[config.mk]
export PLATFORM = ihp-sg13g2
export DESIGN_NAME = ain_backprop
export DESIGN_NICKNAME = d
export VERILOG_FILES = /design/src/rtl/ain_backprop.sv
export SDC_FILE = /design/constraint.sdc
export NUM_CORES = 1
export LEC_CHECK = 0
export BUFFER_PORTS_ARGS = -buffer_cell sg13g2_buf_2
export CAP_MARGIN = 25
export CORE_ASPECT_RATIO = 1.75
export CORE_MARGIN = 20
export CORE_UTILIZATION = 55
export CTS_BUF_LIST = sg13g2_buf_4
export CTS_CLUSTER_SIZE = 8
export DETAILED_ROUTE_END_ITERATION = 16
export GPL_TIMING_DRIVEN = 1
export PLACE_DENSITY = 0.73
export SYNTH_ARGS = -nofsm -noshare
export SYNTH_HDL_FRONTEND = slang
export SYNTH_HIERARCHICAL = 1
export SYNTH_SLANG_ARGS = --single-unit
[constraint.sdc]
create_clock -name clk -period 2.85 [get_ports clk]
set_input_delay 0.285 -clock clk [delete_from_list [all_inputs] [get_ports clk]]
set_output_delay 0.285 -clock clk [all_outputs]
set_load 0.01 [all_outputs]
[src/rtl/ain_backprop.sv]
// ain_backprop: backward-pass partner of the 2-input Q2.2 ReLU neuron.
// Accumulates d*x gradients over BATCH samples, then applies a shift-scaled,
// saturating update to the live weights and reports it on a valid/ready port.

// One weight lane: gradient accumulator plus the live weight it updates.
module ain_backprop_lane #(
    parameter int ACC_W    = 12,
    parameter int LR_SHIFT = 2
) (
    input  logic       clk,
    input  logic       rst,
    input  logic       load_w,
    input  logic [3:0] w_init,
    input  logic       accept,
    input  logic [4:0] d,
    input  logic [3:0] x,
    input  logic       apply,
    output logic [3:0] w
);
    logic signed [8:0]       d_ext;
    logic signed [8:0]       x_ext;
    logic signed [8:0]       prod;
    logic signed [ACC_W-1:0] prod_ext;
    logic signed [ACC_W-1:0] acc;
    logic signed [ACC_W-1:0] step;
    logic signed [ACC_W:0]   sum;
    logic        [3:0]       w_sat;

    // Q3.2 * Q2.2 -> Q5.4; the 9-bit product cannot overflow (worst case -16*-8).
    assign d_ext    = {{4{d[4]}}, d};
    assign x_ext    = {{5{x[3]}}, x};
    assign prod     = d_ext * x_ext;
    assign prod_ext = {{(ACC_W-9){prod[8]}}, prod};

    // Floor shift: 2 bits bring Q.4 back to Q.2, the rest is the learning rate.
    assign step = acc >>> (2 + LR_SHIFT);
    assign sum  = {{(ACC_W-3){w[3]}}, w} + {step[ACC_W-1], step};

    // Clamp the widened sum into the Q2.2 range [-8, +7].
    always_comb begin
        w_sat = sum[3:0];
        if (sum > $signed((ACC_W+1)'(7)))
            w_sat = 4'b0111;
        else if (sum < -$signed((ACC_W+1)'(8)))
            w_sat = 4'b1000;
    end

    // Weight/accumulator state: reset, then load, then apply, then accumulate.
    always_ff @(posedge clk) begin
        if (!rst) begin
            w   <= '0;
            acc <= '0;
        end else if (load_w) begin
            w   <= w_init;
            acc <= '0;
        end else if (apply) begin
            w   <= w_sat;
            acc <= '0;
        end else if (accept) begin
            acc <= acc + prod_ext;
        end
    end
endmodule

module ain_backprop #(
    parameter int BATCH    = 4,
    parameter int LR_SHIFT = 2,
    parameter int ACC_W    = 12
) (
    input  logic       clk,
    input  logic       rst,
    input  logic       load_w,
    input  logic [3:0] w1_init,
    input  logic [3:0] w2_init,
    input  logic       s_valid,
    output logic       s_ready,
    input  logic [3:0] s_x1,
    input  logic [3:0] s_x2,
    input  logic [4:0] s_err,
    input  logic       s_act,
    output logic [3:0] w1,
    output logic [3:0] w2,
    output logic       m_valid,
    input  logic       m_ready
);
    localparam int NUM_LANES = 2;
    localparam int CNT_W     = (BATCH > 1) ? $clog2(BATCH) : 1;

    typedef enum logic [1:0] {IDLE, APPLY, HOLD} state_t;

    state_t                          state, next_state;
    logic   [CNT_W-1:0]              cnt;
    logic                            accept;
    logic                            last;
    logic   [4:0]                    d;
    logic   [NUM_LANES-1:0][3:0]     x_v;
    logic   [NUM_LANES-1:0][3:0]     w_init_v;
    logic   [NUM_LANES-1:0][3:0]     w_v;

    assign s_ready  = rst && (state == IDLE) && !load_w;
    assign accept   = s_valid && s_ready;
    assign last     = (cnt == CNT_W'(BATCH - 1));
    // Inactive ReLU passes no gradient, but the sample still counts.
    assign d        = s_act ? s_err : 5'd0;
    assign x_v      = {s_x2, s_x1};
    assign w_init_v = {w2_init, w1_init};
    assign w1       = w_v[0];
    assign w2       = w_v[1];

    generate
        for (genvar i = 0; i < NUM_LANES; i++) begin : g_lane
            ain_backprop_lane #(
                .ACC_W   (ACC_W),
                .LR_SHIFT(LR_SHIFT)
            ) u_lane (
                .clk   (clk),
                .rst   (rst),
                .load_w(load_w),
                .w_init(w_init_v[i]),
                .accept(accept),
                .d     (d),
                .x     (x_v[i]),
                .apply (state == APPLY),
                .w     (w_v[i])
            );
        end
    endgenerate

    // Next-state: batch completion -> APPLY -> HOLD until consumed; load wins.
    always_comb begin
        next_state = state;
        case (state)
            IDLE:    if (accept && last) next_state = APPLY;
            APPLY:   next_state = HOLD;
            HOLD:    if (m_ready) next_state = IDLE;
            default: next_state = IDLE;
        endcase
        if (load_w)
            next_state = IDLE;
    end

    // State, batch counter and registered update-valid.
    always_ff @(posedge clk) begin
        if (!rst) begin
            state   <= IDLE;
            cnt     <= '0;
            m_valid <= 1'b0;
        end else begin
            state   <= next_state;
            m_valid <= (next_state == HOLD);
            if (load_w)
                cnt <= '0;
            else if (accept)
                cnt <= last ? '0 : cnt + 1'b1;
        end
    end
endmodule

==> run summary, run 1 <==
status: finished clean
Hold Path Origin: s_valid
crit path DAT: 2.79 ns
site row count: 48
H-tree levels: 3
wire length on Metal4: 1.38 mm
top cell type's share of synthesized area: 16.5%
simple-gate portion of the synthesized area: 35.6%
Hold Path Cell Cnt: 2
Worst Setup SP: s_act
Clk Latency, worst-skew pair: 0.24 ns
placed cell count: 1025
ranking of synthesized cells by area: dfrbpq_1 17%, xnor2_1 9.0%, o21ai_1 6.8%
CTS tree: done
core box area: 19100 µm²
initial antenna violation count: 0
synth cell count leaders: 93 x nor2_1, 87 x nand2_1, 80 x o21ai_1, 73 x a21oi_1, 66 x xnor2_1
fmax: 0.375 GHz
number of global-route vias before repair: 5837
Max-Cap Viols: 0
most frequent cell after synthesis: nor2_1
required time of the critical path: 2.98 ns
1st-pass router iterations: 5
total grt overflow: 0
DRT Wirelength: 21.7 mm
largest net degree at the start of global routing: 9
vias: 6521
Resized Gates After CTS: 0
R2R cell count: 13
Initial Util: 55.9%
VDD IR max: 0.00277 V
filler cell count: 1198
Netlist cell types: 39
Top-Level Pins: 37
# nets final: 1063
pwr/cell area: 130 nW/µm²
period utilisation layout: 93.5%
worst reg2reg setup slack: 0.43 ns
mux contribution to synthesized area: 3.81%
worst hold path type: in2reg
largest family of logic cells by synthesized area: simple AND/OR/NAND/NOR gates
routed length per instance: 20.9 µm
clock skew: 0.0122 ns
Residual DRC: 0
Layout area overhead: 7.14%
Synth warnings: 5
Startpoint Class: input pin
CTS Buf Count: 9
well-tap cell count: 0
synthesized area per cell: 11.6 µm²
Final Non-Filler Cells: 1038
CP Capture Type: register
minimum clock period: 2.66 ns
RSZ-0062 raised after global routing: no
post-route ant nets: 0
post-synthesis cell count: 918
Worst-Margin Slew: 0.390 ns
post-synthesis compound-gate area fraction: 22.8%
FF-to-FF End: g_lane[1].u_lane/acc[11]$_SDFFE_PP0P_
die area: 32600 µm²
GP Congestion: 0.491
Post-synth top flop: dfrbpq_1
Slew Limit Headroom: 84.5%
max-fanout violation count: 0
Slew Limit Fails: 0
CP Max Fanout: 6
setup violators final: 0
Longest Clk Path Bufs: 2
Post-Syn Area: 10700 µm²
gr usage total: 9.01%
first-pass GRT wire length: 35.1 mm
die width: 145 µm
Detail Placement HPWL: 17.6 mm
final core occ: 59.9%
xor-xnor portion of the synthesized cell area: 10.9%
Hold Buf Count CTS: 0
WHS Endpoint: state[0]$_SDFF_PN0_
critical path type: in2reg
final worst slack: 0.186 ns
Root Buffer: buf_4
total clock sinks: 36
postcts setup bufs: 0
number of synthesized register bits: 36
sequential area share after synthesis: 16.5%
R2R Path Start: g_lane[1].u_lane/acc[0]$_SDFFE_PP0P_
largest area contributor in the netlist: dfrbpq_1
layout cell share with drive strength beyond 1: 7.80%
Leakage: 499 nW
first-iteration detailed-routing DRC count: 441
Worst-path clk slew: 0.05 ns
PortBufs: 36
Vias/cell: 6.28
WL Metal3: 8.06 mm
diode count: 0
pre-CTS setup slack: -0.0314 ns
Metal2 Wirelength: 12.2 mm
Final Hold Violating Endpoints: 0
die height: 224 µm
[cells in the final DEF (no fill, tap or decap), types with 16 or more instances in the layout]
master	netlist	routed
buf_1	28	94
nor2_1	93	93
nand2_1	87	87
o21ai_1	80	80
a21oi_1	73	73
xnor2_1	66	66
nand3_1	49	49
buf_2	24	49
nor3_1	44	44
inv_1	36	40
a21o_1	38	38
and2_1	36	36
dfrbpq_1	36	36
tiehi	3	36
a221oi_1	22	22
nand2b_1	21	21
a22oi_1	20	20
mux2_1	18	18
nand4_1	18	18
or2_1	16	16
[critical path, cell delays in order]
cell and delay (ns):
buf_2 0.07, and2_1 0.15, buf_1 0.16, nand2b_1 0.10, o21ai_1 0.05, a221oi_1 0.36, a21o_1 0.20, nand4_1 0.19
nand2_1 0.16, a221oi_1 0.12, a21oi_1 0.10, nand4_1 0.21, nor4_1 0.19, a221oi_1 0.10, mux2_1 0.17, mux2_1 0.15
[final cells by class]
| type | count | area (µm²) | area share, % |
|---|---|---|---|
| multi-input cells | 767 | 7800 | 68.2 |
| flip-flops and latches | 36 | 1760 | 15.4 |
| repair buffers | 148 | 1240 | 10.9 |
| tie cells | 36 | 261 | 2.29 |
| inverters | 38 | 210 | 1.84 |
| clock buffers | 9 | 131 | 1.14 |
| clock inverters | 4 | 21.8 | 0.190 |
[metrics by stage]
step / instance area (µm²) / setup TNS, ns / hold WS (ns) / total power, mW
2_1_floorplan: 10900 / 0 / 0.272 / 1.12
5_1_grt: 11400 / 0 / 0.197 / 1.57
4_1_cts: 11400 / 0 / 0.207 / 1.49
3_3_place_gp: 11300 / 0 / 0.277 / 1.21
6_report: 11400 / 0 / 0.232 / 1.49
3_5_place_dp: 11300 / -0.0314 / 0.285 / 1.22
[registers in the layout, indices dropped and copies added (netlist names)]
register / flops
cnt: 2
g_lane.u_lane/acc: 24
g_lane.u_lane/w: 8
m_valid: 1
state: 1
[layer usage]
layer   part of all wire, %  global-route usage [%]  up-vias
Metal1                    -                       -     3423
Metal2                   56                    26.1     2882
Metal3                   37                    11.3      214
Metal4                  6.4                   0.519        2
Metal5                0.023                       0        -
[power by group]
group	total [mW]	internal [mW]	switching [mW]
clock network	0.274	0.121	0.153
logic	0.504	0.218	0.286
registers	0.709	0.697	0.0119
total	1.49	1.04	0.450
[kinds of logic after synthesis]
| logic type | Yosys count |
|---|---|
| flip-flops | 36 |
| AND/OR/NAND/NOR | 430 |
| XOR/XNOR | 80 |
| buffers and inverters | 112 |
| AO/OA/AOI/OAI | 235 |
| multiplexers | 22 |
| other | 3 |
[worst max-delay path by stage]
stage / to / slack, ns / cells after the start
global route: g_lane[0].u_lane/acc[11]$_SDFFE_PP0P_ / 0.03 / 16
global placement: g_lane[0].u_lane/acc[11]$_SDFFE_PP0P_ / 0.004 / 16
CTS: g_lane[0].u_lane/acc[11]$_SDFFE_PP0P_ / 0.23 / 16
detailed placement: g_lane[0].u_lane/acc[11]$_SDFFE_PP0P_ / -0.03 / 17
floorplan: g_lane[0].u_lane/acc[11]$_SDFFE_PP0P_ / 0.27 / 14
finish: g_lane[0].u_lane/acc[11]$_SDFFE_PP0P_ / 0.19 / 16
(Power assumes the default switching activity.)
==> inputs of run 2 (changes only) <==
- CELL_PAD_IN_SITES_DETAIL_PLACEMENT: not set -> 1
- CELL_PAD_IN_SITES_GLOBAL_PLACEMENT: not set -> 2
- CORE_UTILIZATION: 55 -> 40
- PLACE_DENSITY: 0.73 -> not set
- PLACE_DENSITY_LB_ADDON: not set -> 0.1
- SKIP_CTS_REPAIR_TIMING: not set -> 1
==> run 2 against run 1 <==
Power increased by 2.1%. Largest power group unchanged. Critical path depth grew 3. Via count is 1.5% higher. Count of clock-buffer cells in the layout did not move. Largest cell class unchanged. Sequential power about the same.
==> run summary, run 2 (synthesized netlist as in run 1, its figures left out) <==
largest register by flop count: g_lane.u_lane/acc
Final Hold Violating Endpoints: 0
largest registers: g_lane.u_lane/acc x24, g_lane.u_lane/w x8, cnt x2
Detail Placement HPWL: 21.4 mm
most common cell after layout, fill and taps aside: buf_1
pwr/cell area: 131 nW/µm²
Setup TNS: 0 ns
well-tap cell count: 0
layout cell share with drive strength beyond 1: 8.53%
status: finished clean
VDD IR max: 0.00143 V
Top-Level Pins: 37
number of global-route vias before repair: 6395
period utilisation layout: 94.9%
Worst-Margin Slew: 0.354 ns
vias: 6617
most frequent cells in the layout: 107 x buf_1, 93 x nor2_1, 87 x nand2_1
worst reg2reg setup slack: 0.38 ns
Leakage: 824 nW
Placed Instance Area: 11200 µm²
post-route ant nets: 0
total clock sinks: 36
total grt overflow: 0
Slew Limit Fails: 0
clock skew: 0.00776 ns
Longest Clk Path Bufs: 2
filler cell count: 2082
fmax: 0.370 GHz
first-pass GRT wire length: 41.2 mm
crit path DAT: 2.83 ns
max FFs per register: 24
Root Buffer: buf_4
FF-to-FF End: g_lane[1].u_lane/acc[11]$_SDFFE_PP0P_
core box area: 26000 µm²
CP Max Fanout: 6
die height: 256 µm
minimum clock period: 2.71 ns
DRT Wirelength: 26.1 mm
pre-CTS setup slack: -0.248 ns
Worst-path clk slew: 0.05 ns
setup violators final: 0
gr usage total: 8.34%
CP Capture Type: register
H-tree levels: 3
# nets final: 1080
Residual DRC: 0
worst hold path type: in2reg
required time of the critical path: 2.97 ns
PortBufs: 36
Clk Latency, worst-skew pair: 0.24 ns
Vias/cell: 6.27
site row count: 56
final worst slack: 0.145 ns
Startpoint Class: input pin
Initial Util: 41.0%
max-fanout violation count: 0
Hold Path Cell Cnt: 3
initial antenna violation count: 0
WHS Endpoint: g_lane[1].u_lane/w[3]$_SDFFE_PN0P_
Max-Cap Viols: 0
RSZ-0062 raised after global routing: yes
largest net degree at the start of global routing: 9
cell area after layout: 11600 µm²
GP Congestion: 0.504
Slew Limit Headroom: 85.9%
first-iteration detailed-routing DRC count: 411
CTS Buf Count: 9
die area: 41900 µm²
R2R cell count: 15
CTS tree: done
Layout area overhead: 8.49%
critical path type: in2reg
Hold Path Origin: w2_init[3]
1st-pass router iterations: 5
die width: 163 µm
R2R Path Start: g_lane[1].u_lane/acc[5]$_SDFFE_PP0P_
routed length per instance: 24.8 µm
diode count: 0
run 2: cell types whose count changed in the layout (fill, tap and decap cells not counted), sizes merged:
cell  previous run  this run
buf            157       174
run 2: critical path, stage by stage:
cell and delay [ns]:
buf_2 0.07, and2_1 0.09, buf_2 0.11, nand2b_2 0.11, xor2_1 0.18, xnor2_1 0.17, buf_2 0.13, xnor2_1 0.15
and2_2 0.16, nor2_1 0.05, a221oi_1 0.27, nand4_1 0.17, nand4_1 0.07, buf_4 0.11, buf_1 0.08, nand2_2 0.04
a221oi_1 0.21, mux2_1 0.22, mux2_1 0.14
run 2: routing by layer:
| layer | global-route usage [%] | wire, µm |
|---|---|---|
| Metal2 | 24.5 | 16100 |
| Metal3 | 10.4 | 9300 |
| Metal4 | 0 | 714 |
| Metal5 | 0 | 0 |
run 2: worst max-delay path by stage:
stage                     slack [ns]  startpoint  depth (start not counted)                                    end
after floorplan                 0.27    s_err[1]                         14  g_lane[0].u_lane/acc[11]$_SDFFE_PP0P_
after global placement         -0.09       s_act                         18  g_lane[1].u_lane/acc[11]$_SDFFE_PP0P_
after detailed placement       -0.25       s_act                         17  g_lane[1].u_lane/acc[11]$_SDFFE_PP0P_
after CTS                      0.008       s_act                         17  g_lane[1].u_lane/acc[11]$_SDFFE_PP0P_
after global routing           -0.05       s_act                         19  g_lane[1].u_lane/acc[11]$_SDFFE_PP0P_
final                           0.14       s_act                         19  g_lane[1].u_lane/acc[11]$_SDFFE_PP0P_
run 2: layout make-up:
class	count	area [µm²]	area share [%]
Multi-Input combinational cell	767	7830	67.6
Sequential cell	36	1760	15.2
Timing Repair Buffer	165	1360	11.7
Tie cell	36	261	2.26
Inverter	38	210	1.82
Clock buffer	9	131	1.13
Clock inverter	4	21.8	0.188
run 2: report_power, final:
part / switching (mW) / internal (mW) / total [mW]
Sequential: 0.0123 / 0.697 / 0.710
Clock: 0.154 / 0.121 / 0.276
Combinational: 0.306 / 0.226 / 0.533
run 2: metrics by stage:
step                      std cells  hold slack (ns)  power (mW)  utilization (%)
after global placement         1022            0.298        1.21             43.2
after detailed placement       1022            0.299        1.23             43.2
final                          1055            0.238        1.52             44.5
after floorplan                 951            0.272        1.12                -
after CTS                      1035            0.220        1.51             43.7
after global routing           1055            0.200        1.61             44.5
==> inputs of run 3 (changes only) <==
- CORE_ASPECT_RATIO: 1.75 -> not set
- CORE_UTILIZATION: 40 -> 39
- CTS_BUF_LIST: sg13g2_buf_4 -> sg13g2_buf_16
==> run 3 against run 2 <==
Combinational power about the same. Clock skew fell by 0.0010 ns. Register-to-register slack better by 0.04 ns. Critical path type unchanged. Largest power group unchanged. Highest routed layer is now Metal5.
==> run summary, run 3 (synthesized netlist as in run 1, its figures left out) <==
Hold Slack: 0.300 ns
site row count: 43
status: finished clean
Metal2 usage: 21.4%
cell area after layout: 11900 µm²
gr usage total: 8.30%
Hold Path Cell Cnt: 1
Setup TNS: 0 ns
Max-Cap Viols: 0
Residual DRC: 0
period utilisation layout: 96.3%
Vias/cell: 6.20
Final Hold Violating Endpoints: 0
clock skew: 0.00674 ns
GR Layer Usage Metal3: 12.8%
pwr/cell area: 162 nW/µm²
H-tree levels: 3
Hold Path Origin: cnt[1]$_SDFFE_PP0P_
required time of the critical path: 2.90 ns
GP Congestion: 0.521
well-tap cell count: 0
core box area: 26800 µm²
max FFs per register: 24
worst reg2reg setup slack: 0.42 ns
die width: 205 µm
Root Buffer: buf_16
number of global-route vias before repair: 6697
Longest Clk Path Bufs: 2
CTS tree: done
Worst-path clk slew: 0.02 ns
first-pass GRT wire length: 41.8 mm
Worst Setup SP: s_act
most frequent cells in the layout: 112 x buf_1, 93 x nor2_1, 86 x nand2_1
Leakage: 861 nW
CTS Buf Count: 9
die area: 42200 µm²
R2R cell count: 14
largest registers: g_lane.u_lane/acc x24, g_lane.u_lane/w x8, cnt x2
vias: 6589
filler cell count: 2141
R2R Path Start: g_lane[0].u_lane/acc[0]$_SDFFE_PP0P_
1st-pass router iterations: 4
Tot Pwr: 1.93 mW
CP Capture Type: register
Initial Util: 39.8%
Detail Placement HPWL: 21.2 mm
slowest CP cell: a221oi_1
most common cell after layout, fill and taps aside: buf_1
critical path type: in2reg
DRT Wirelength: 26.3 mm
VDD IR max: 0.00445 V
Slew Limit Headroom: 87.4%
CP peak stage delay: 0.24 ns
Clk Latency, worst-skew pair: 0.17 ns
die height: 205 µm
fmax: 0.364 GHz
PortBufs: 36
Startpoint Class: input pin
CP Max Fanout: 8
crit path DAT: 2.79 ns
Metal4 GRT Util: 0.0320%
layout cell share with drive strength beyond 1: 9.04%
routed length per instance: 24.7 µm
Worst-Margin Slew: 0.315 ns
total grt overflow: 0
initial antenna violation count: 0
# nets final: 1087
post-route ant nets: 0
Layout area overhead: 11.8%
max-fanout violation count: 0
largest net degree at the start of global routing: 9
diode count: 0
total clock sinks: 36
Placed Instance Area: 11300 µm²
GR peak layer: Metal2
worst hold path type: reg2reg
Slew Limit Fails: 0
first-iteration detailed-routing DRC count: 333
Top-Level Pins: 37
critical path, cell by cell: buf_2 > and2_2 > buf_4 > nand3b_1 > o21ai_1 > a221oi_1 > buf_2 > buf_1 > nand4_1 > nand4_1 > buf_4 > nand3_1 > a221oi_1 > nand3_1 > nand4_1 > nand2_2 > a221oi_1 > mux2_1 > mux2_1
largest register by flop count: g_lane.u_lane/acc
minimum clock period: 2.75 ns
setup violators final: 0
run 3: path summary, 6_finish.rpt:
kind | endpoint
hold / removal | state[0]$_SDFF_PN0_
setup reg to reg | g_lane[0].u_lane/acc[11]$_SDFFE_PP0P_
hold reg to reg | state[0]$_SDFF_PN0_
setup / recovery | g_lane[0].u_lane/acc[11]$_SDFFE_PP0P_
run 3: worst max-delay path: cells and delay by family:
kind | cells | cell delay (ns)
AO/OA/AOI/OAI | 4 | 0.71
buffers and inverters | 5 | 0.55
AND/OR/NAND/NOR | 8 | 0.88
multiplexers | 2 | 0.37
run 3: layout make-up:
| class | instances | area, µm² | share of cell area (%) |
|---|---|---|---|
| Clock buffer | 9 | 408 | 3.42 |
| Clock inverter | 4 | 21.8 | 0.183 |
| Tie cell | 36 | 261 | 2.19 |
| Multi-Input combinational cell | 767 | 7850 | 65.8 |
| Timing Repair Buffer | 172 | 1410 | 11.8 |
| Inverter | 38 | 210 | 1.76 |
| Sequential cell | 36 | 1760 | 14.8 |
run 3: per-stage QoR:
stage,worst slack [ns],util (%),std cells
after floorplan,0.274,-,951
after global placement,0.0530,42.0,1029
after detailed placement,-0.120,42.0,1029
after CTS,0.0699,43.6,1042
after global routing,-0.0566,44.4,1062
final,0.104,44.4,1062
run 3: power breakdown:
part	switching (mW)	internal, mW
registers	0.0125	0.702
logic	0.308	0.227
clock network	0.215	0.463
total	0.535	1.39
run 3: metal layers:
layer	up-vias	wire (µm)
Metal5	-	27
Metal4	3	722
Metal3	133	11300
Metal2	2983	14300
Metal1	3470	-
